--- src/rtl/floppy_sound_ctrl.sv ---
// Disk-drive sound effects controller: motor run-on FSM plus a paced
// click generator fed by a small FIFO of stepper phase rising edges.
module floppy_sound_ctrl #(
  parameter int MOTOR_HOLD = 1000,
  parameter int STEP_GAP   = 3
) (
  input  logic       clk,
  input  logic       reset,
  input  logic       tick,
  input  logic       enable,
  input  logic       motor_req,
  input  logic [3:0] ph_in,
  output logic       motor,
  output logic [3:0] phs,
  output logic [2:0] pending,
  output logic       overflow
);

  localparam int HOLD_W = (MOTOR_HOLD < 1) ? 1 : $clog2(MOTOR_HOLD + 1);
  localparam int GAP_W  = (STEP_GAP < 1) ? 1 : $clog2(STEP_GAP + 1);

  typedef enum logic [1:0] {S_OFF, S_ON, S_HOLD} state_t;

  state_t            state_q, state_d;
  logic [HOLD_W-1:0] hold_q, hold_d;
  logic [GAP_W-1:0]  gap_q, gap_d;
  logic [3:0]        prev_ph_q;
  logic [1:0]        mem_q [4];
  logic [1:0]        mem_d [4];
  logic [1:0]        wr_ptr_q, wr_ptr_d, rd_ptr_q, rd_ptr_d;
  logic [2:0]        count_q, count_d;
  logic              overflow_q, overflow_d;
  logic              motor_q, motor_d;
  logic [3:0]        phs_q, phs_d;

  logic       motor_on, enter_off, step, full, pop, push, drop, flush;
  logic [3:0] rise;
  logic [1:0] step_idx;

  always_comb begin
    state_d = state_q;
    hold_d  = hold_q;
    case (state_q)
      S_OFF: if (motor_req) state_d = S_ON;
      S_ON: if (!motor_req) begin
        state_d = S_HOLD;
        hold_d  = HOLD_W'(MOTOR_HOLD);
      end
      S_HOLD: begin
        if (motor_req) begin
          state_d = S_ON;
          hold_d  = '0;
        end else if (tick) begin
          if (hold_q <= HOLD_W'(1)) begin
            state_d = S_OFF;
            hold_d  = '0;
          end else begin
            hold_d = hold_q - HOLD_W'(1);
          end
        end
      end
      default: state_d = S_OFF;
    endcase
  end

  assign motor_on  = (state_q != S_OFF);
  assign enter_off = (state_d == S_OFF) && (state_q != S_OFF);
  assign rise      = ph_in & ~prev_ph_q;
  assign step      = motor_on && (rise != 4'd0);

  // Only the lowest rising phase is recorded when several rise together.
  always_comb begin
    step_idx = 2'd3;
    if (rise[0])      step_idx = 2'd0;
    else if (rise[1]) step_idx = 2'd1;
    else if (rise[2]) step_idx = 2'd2;
  end

  // The phs_q term keeps clicks apart even when STEP_GAP is zero.
  assign full  = (count_q == 3'd4);
  assign pop   = (count_q != 3'd0) && (gap_q == '0) && enable && (phs_q == 4'd0);
  assign push  = step && (!full || pop);
  assign drop  = step && full && !pop && enable;
  assign flush = !enable || enter_off;

  always_comb begin
    mem_d    = mem_q;
    wr_ptr_d = wr_ptr_q;
    rd_ptr_d = rd_ptr_q;
    count_d  = count_q + {2'b00, push} - {2'b00, pop};
    if (push) begin
      mem_d[wr_ptr_q] = step_idx;
      wr_ptr_d        = wr_ptr_q + 2'd1;
    end
    if (pop) rd_ptr_d = rd_ptr_q + 2'd1;
    if (flush) begin
      wr_ptr_d = 2'd0;
      rd_ptr_d = 2'd0;
      count_d  = 3'd0;
    end
  end

  always_comb begin
    gap_d = gap_q;
    if (pop)                         gap_d = GAP_W'(STEP_GAP);
    else if (tick && (gap_q != '0))  gap_d = gap_q - GAP_W'(1);
    phs_d      = pop ? (4'b0001 << mem_q[rd_ptr_q]) : 4'd0;
    overflow_d = overflow_q | drop;
    motor_d    = motor_on & enable;
  end

  always_ff @(posedge clk) begin
    prev_ph_q <= ph_in;
    mem_q     <= mem_d;
    if (reset) begin
      state_q    <= S_OFF;
      hold_q     <= '0;
      gap_q      <= '0;
      wr_ptr_q   <= 2'd0;
      rd_ptr_q   <= 2'd0;
      count_q    <= 3'd0;
      overflow_q <= 1'b0;
      motor_q    <= 1'b0;
      phs_q      <= 4'd0;
    end else begin
      state_q    <= state_d;
      hold_q     <= hold_d;
      gap_q      <= gap_d;
      wr_ptr_q   <= wr_ptr_d;
      rd_ptr_q   <= rd_ptr_d;
      count_q    <= count_d;
      overflow_q <= overflow_d;
      motor_q    <= motor_d;
      phs_q      <= phs_d;
    end
  end

  assign motor    = motor_q;
  assign phs      = phs_q;
  assign pending  = count_q;
  assign overflow = overflow_q;

endmodule

--- config.mk ---
export PLATFORM = asap7
export DESIGN_NAME = floppy_sound_ctrl
export DESIGN_NICKNAME = d
export VERILOG_FILES = /design/src/rtl/floppy_sound_ctrl.sv
export SDC_FILE = /design/constraint.sdc
export NUM_CORES = 1
export LEC_CHECK = 0
export BUFFER_PORTS_ARGS = -buffer_cell BUFx2_ASAP7_75t_R
export CORE_UTILIZATION = 40
export CORNER = BC
export CTS_BUF_LIST = BUFx2_ASAP7_75t_R BUFx4_ASAP7_75t_R BUFx8_ASAP7_75t_R
export CTS_CLUSTER_DIAMETER = 20
export DETAILED_ROUTE_END_ITERATION = 10
export SLEW_MARGIN = 10
export SYNTH_ARGS = -nofsm -noshare
export SYNTH_HDL_FRONTEND = slang
export SYNTH_SLANG_ARGS = --single-unit
--- constraint.sdc ---
# times in ps, capacitances in fF
create_clock -name clk -period 570 [get_ports clk]
set_input_delay 142.5 -clock clk [delete_from_list [all_inputs] [get_ports clk]]
set_output_delay 142.5 -clock clk [all_outputs]
set_load 3 [all_outputs]
==> results of run 1 <==
==> area by class of cell <==
cell class	instances	share of cell area
Inverter	24	0.0341
Clock inverter	1	0.00189
Multi-Input combinational cell	140	0.482
Tap cell	60	0.0568
Timing Repair Buffer	17	0.0402
Sequential cell	39	0.369
Clock buffer	7	0.0166
==> critical path: stages <==
cell	delay (ps)
BUFx2	14
AND3x1	26
AOI211x1	37
OR3x1	33
AO21x1	22
FAx1	20
XNOR2x2	28
XNOR2x2	20
AND2x2	14
==> kinds of logic (layout without fill, tap and decap cells) <==
| kind of cell | Yosys count | count (layout) | synth area share |
|---|---|---|---|
| fa+ha+maj | 2 | 2 | 0.0121 |
| flops | 39 | 39 | 0.410 |
| buf+inv | 30 | 49 | 0.0542 |
| xor+xnor | 8 | 8 | 0.0468 |
| simple gates | 72 | 72 | 0.241 |
| compound gates | 58 | 58 | 0.235 |
==> registers in the layout (all words and copies together), names as in the netlist <==
register and count:
hold_q 10, prev_ph_q 4, state_q 2, wr_ptr_q 2
mem_q 8, gap_q 2, rd_ptr_q 2, phs 4
pending 3, overflow 1, motor 1
==> how the worst max path moves through the flow <==
| stage | to | from | cells past startpoint | slack (ps) |
|---|---|---|---|---|
| 2_1_floorplan | pending[2]$_SDFF_PP0_ | enable | 8 | 222 |
| 3_3_place_gp | pending[2]$_SDFF_PP0_ | enable | 9 | 201 |
| 5_1_grt | pending[2]$_SDFF_PP0_ | enable | 9 | 235 |
| 4_1_cts | pending[2]$_SDFF_PP0_ | enable | 9 | 245 |
| 3_5_place_dp | pending[2]$_SDFF_PP0_ | enable | 9 | 198 |
| 6_report | pending[2]$_SDFF_PP0_ | enable | 9 | 244 |
==> stage by stage <==
step	cells	hold slack, ps
after detailed placement	280	39.7
after global placement	280	40.2
after CTS	288	41.6
final	288	41.5
after floorplan	209	38.3
after global routing	288	44.6
==> metal layers <==
layer	wire (µm)	up-vias	part of all wire
M2	208	963	0.47
M3	195	58	0.44
M4	27	11	0.061
M6	0	0	0
M7	0	-	0
M5	9	0	0.020
M1	-	740	-
==> power groups by stage <==
stage	combinational, W	clock, W	sequential (W)
floorplan	0.0000384	0	0.000120
global placement	0.0000421	0	0.000121
detailed placement	0.0000421	0	0.000121
CTS	0.0000422	0.0000525	0.000117
global route	0.0000443	0.0000548	0.000117
finish	0.0000421	0.0000514	0.000117
==> cells in the final DEF (no fill, tap or decap), types with 3 or more instances in the layout <==
cell type,instances
AND4x1,3
OR3x1,5
NOR2x1,15
AOI211x1,4
OA21x2,25
INVx1,24
AOI21x1,7
AO21x1,9
XOR2x2,3
OA211x2,7
XNOR2x2,4
AND3x1,12
OR4x2,4
BUFx2,24
OAI21x1,3
DFFHQNx1,39
AND2x2,7
NAND2x1,19
==> impl_metrics.tcl, run 1 <==
set metrics [dict create \
    status "completed" \
    clock-skew-final_ps 4.59 \
    die_y_um 10.3 \
    start_kind "primary input" \
    yosys_warnings 1 \
    drive_gt1_frac 0.355 \
    crit_arrival_ps 357 \
    pwr-share-seq 0.555 \
    synth_cells 209 \
    final-max-slew-violation-count 0 \
    syn_to_final_growth_pct 11.2 \
    syn-num-nets 219 \
    rsz0062_at_grt "no" \
    cts_buffer_depth 2 \
    leakage_nw 19.1 \
    vias_per_cell 6.15 \
    setup_viol 0 \
    clk_pin_slew_worst_paths_ps 29 \
    hpwl_um 321 \
    finalPower_w 0.000210 \
    post_cts.repair.setup_buffers 0 \
    fmax_ghz 3.07 \
    ys_seq_area_frac 0.410 \
    hold_buffers 0 \
    placed_area_um2 30.3 \
    pwr-share-comb 0.200 \
    r2r_setup_slack_ps 314 \
    synth.avg_cell_area_um2 0.133 \
    synth.most_common_cell "DFFHQNx1" \
    grt_start_max_net_pins 12 \
    cts_tree "built" \
    post-place-ws_ps 198 \
    hold-path-cell-count 1 \
    hold_violations 0 \
    gp_congestion 0.551 \
    clk_latency_ps 40 \
    path_max_fanout 7 \
    coreArea_um2 66.9 \
    synth_seq_cells 39 \
    fillers 345 \
    p_clk_frac 0.245 \
    synth_area_leaders "DFFHQNx1 41%, OA21x2 9.2%, NAND2x1 6.0%, NOR2x1 4.7%, AND3x1 3.8%" \
    fin_setup_tns_ps 0 \
    reg2regPathDepth 8 \
    cp-end-kind "register" \
    fin_nets 237 \
    io_pins 18 \
    setup_ws_ps 244 \
    die_x_um 10.3 \
    yosysTopAreaCell "DFFHQNx1" \
    utilization 0.461 \
    yosysTopAreaCellShare 0.410 \
    cts_resized 0 \
    drt_iter0_markers 32 \
    drt-wirelength-per-cell_um 1.53 \
    cts.sinks 39 \
    route.detailed.drc 0 \
    crit_type "primary input to register" \
    slew_headroom 0.795 \
    grtUsageTotal 0.0538 \
    p_sw_w 0.0000598 \
    cts_max_level 2 \
    vdd_ir_drop_max_v 0.00147 \
    r2r-end "pending[2]$_SDFF_PP0_" \
    top_usage_layer "M2" \
    synthDistinctLibCells 30 \
    p_sw_frac 0.285 \
    power_density_mw_per_mm2 6820 \
    dieArea_um2 107 \
    fin_crit_sh 0.572 \
    intPower_w 0.000150 \
    grt_pass1_wl_um 739 \
    grt_pass1_vias 1587 \
    hold_end "hold_q[9]$_SDFFE_PP0P_" \
    drt_first_pass_iters 4 \
    fin_crit_ps 326 \
    hold_path_class "register to register" \
    drv_cap 0 \
    grt_overflow_total 0 \
    tightest_slew_ps 65.7 \
    wirelength_um 441 \
    row_count 30 \
    netlist_area_um2 27.7 \
    ant_nets 0 \
    synth_commonest_cells "39 x DFFHQNx1, 25 x OA21x2, 24 x INVx1, 19 x NAND2x1, 15 x NOR2x1" \
    synthFlopType "DFFHQNx1" \
    fin_area_um2 30.8 \
    use_m2 0.133 \
    synthArstFlopShare 0 \
    r2r-start "gap_q[0]$_SDFFE_PP0P_" \
    cts_buffers 5 \
    clock-root-buffer "BUFx2" \
    vias 1772 \
    crit_required_ps 601 \
    gr-usage-m3 0.0909 \
    portBuffers 17 \
    m4_usage 0.0236 \
    diodes 0 \
    seq_area_um2 11.4 \
    multi_input_area_um2 14.8 \
    start_util 0.414 \
    min_from "hold_q[9]$_SDFFE_PP0P_" \
]
Note: power is estimated with default switching activity, not from simulation.
==> inputs of run 2 (changes only) <==
==> constraint.sdc (replaced) <==
# times in ps, capacitances in fF
create_clock -name clk -period 300 [get_ports clk]
set_input_delay 75 -clock clk [delete_from_list [all_inputs] [get_ports clk]]
set_output_delay 75 -clock clk [all_outputs]
set_load 3 [all_outputs]
==> impl_metrics.tcl, run 2 (synthesis gave the netlist of run 1 again) <==
set metrics [dict create \
    fin_crit_sh 0.799 \
    drt_iter0_markers 30 \
    fmax_ghz 4.17 \
    crit_type "primary input to register" \
    rsz0062_at_grt "no" \
    final_common_cell "DFFHQNx1" \
    drv_cap 0 \
    ant_nets 0 \
    post-place-ws_ps 13.4 \
    drt-wirelength-per-cell_um 1.55 \
    cts_buffers 5 \
    fin_nets 240 \
    wl_m3_um 195 \
    fin_setup_tns_ps 0 \
    grtUsageTotal 0.0534 \
    status "completed" \
    cp-end-kind "register" \
    slew_headroom 0.787 \
    hold_end "prev_ph_q[2]$_DFF_P_" \
    setup_ws_ps 60.3 \
    route.detailed.drc 0 \
    drive_gt1_frac 0.364 \
    clk_pin_slew_worst_paths_ps 28 \
    hold_buffers 0 \
    wl_m4_um 23 \
    hold_violations 0 \
    path_max_fanout 5 \
    layout_common_cells "39 x DFFHQNx1, 25 x OA21x2, 24 x INVx1" \
    clock-skew-final_ps 3.40 \
    vias_per_cell 6.04 \
    grt_pass1_wl_um 719 \
    p_sw_frac 0.285 \
    grt_pass1_vias 1628 \
    top_regs "hold_q: 10 flops, mem_q: 8 flops" \
    min_from "ph_in[2]" \
    dieArea_um2 107 \
    diodes 0 \
    cts_max_level 2 \
    wirelength_um 450 \
    p_sw_w 0.000117 \
    hold_path_class "primary input to register" \
    cts_buffer_depth 2 \
    die_y_um 10.3 \
    start_kind "primary input" \
    cts_resized 0 \
    tightest_slew_ps 68.3 \
    pwr-share-seq 0.536 \
    row_count 30 \
    pwr-share-comb 0.199 \
    fin_crit_ps 240 \
    cts.sinks 39 \
    vdd_ir_drop_max_v 0.00278 \
    crit_required_ps 332 \
    p_clk_frac 0.265 \
    io_pins 18 \
    post_cts.repair.setup_buffers 0 \
    grt_overflow_total 0 \
    cts_tree "built" \
    vias 1759 \
    intPower_w 0.000295 \
    drt_first_pass_iters 3 \
    r2r_setup_slack_ps 60 \
    die_x_um 10.3 \
    gp_congestion 0.534 \
    r2r-end "pending[2]$_SDFF_PP0_" \
    hold-path-cell-count 1 \
    power_density_mw_per_mm2 13200 \
    clock-root-buffer "BUFx2" \
    wl_m2_um 221 \
    setup_viol 0 \
    crit_arrival_ps 272 \
    clk_latency_ps 40 \
    leakage_nw 19.5 \
    r2r-start "gap_q[0]$_SDFFE_PP0P_" \
    syn_to_final_growth_pct 12.5 \
    portBuffers 17 \
    start_util 0.414 \
    coreArea_um2 66.9 \
    reg2regPathDepth 8 \
    top_register "hold_q" \
    grt_start_max_net_pins 13 \
    final-max-slew-violation-count 0 \
    hpwl_um 327 \
    largest_reg_flops 10 \
]
[run 2: cell types whose count changed in the layout (fill, tap and decap cells not counted), sizes merged]
cell | previous run | this run
BUF | 24 | 26
INV | 25 | 26
[run 2: worst max-delay path, stage by stage]
cell,delay [ps]
BUFx2,14
AOI22x1,15
AO32x1,33
OR3x1,29
AO21x1,22
FAx1,20
XNOR2x2,28
XNOR2x2,20
AND2x2,14
[run 2: layout make-up]
| class | instances | area (µm²) |
|---|---|---|
| tap | 60 | 1.75 |
| sequential | 39 | 11.4 |
| inverter | 24 | 1.05 |
| clock buffer | 6 | 0.539 |
| fill | 354 | 35.7 |
| timing repair buffer | 20 | 1.50 |
| multi-input combinational | 140 | 14.8 |
| clock inverter | 2 | 0.131 |
[run 2: worst max path at each step]
stage                          startpoint                     to  slack, ps  cells after the start
global placement                 ph_in[0]  pending[2]$_SDFF_PP0_         15                      9
floorplan                          enable  pending[2]$_SDFF_PP0_         19                      8
detailed placement               ph_in[0]  pending[2]$_SDFF_PP0_         13                      9
global route        gap_q[0]$_SDFFE_PP0P_  pending[2]$_SDFF_PP0_         53                      8
finish                           ph_in[0]  pending[2]$_SDFF_PP0_         60                      9
CTS                 gap_q[0]$_SDFFE_PP0P_  pending[2]$_SDFF_PP0_         61                      8
[run 2: power by group through the flow]
stage | clock, W | sequential [W] | combinational [W]
3_5_place_dp | 0 | 0.000229 | 0.0000821
4_1_cts | 0.000111 | 0.000221 | 0.0000824
3_3_place_gp | 0 | 0.000229 | 0.0000819
2_1_floorplan | 0 | 0.000228 | 0.0000729
5_1_grt | 0.000117 | 0.000222 | 0.0000856
6_report | 0.000109 | 0.000221 | 0.0000820
[run 2: metal layers]
layer  up-vias  global-route usage  part of all wire
M6           0                   0                 0
M5           0              0.0202             0.022
M1         747                   -                 -
M2         957               0.125              0.49
M4          13              0.0217             0.051
M3          42              0.0944              0.43
M7           -                   0                 0
[run 2: per-stage QoR]
| stage | hold WS [ps] | instances | utilization | area (µm²) | total power (W) |
|---|---|---|---|---|---|
| CTS | 31.8 | 291 | 0.466 | 31.2 | 0.000415 |
| global placement | 39.8 | 283 | 0.456 | 30.5 | 0.000311 |
| finish | 32.6 | 291 | 0.466 | 31.2 | 0.000412 |
| detailed placement | 40.1 | 283 | 0.456 | 30.5 | 0.000311 |
| floorplan | 38.3 | 209 | - | 27.7 | 0.000301 |
| global route | 29.3 | 291 | 0.466 | 31.2 | 0.000425 |
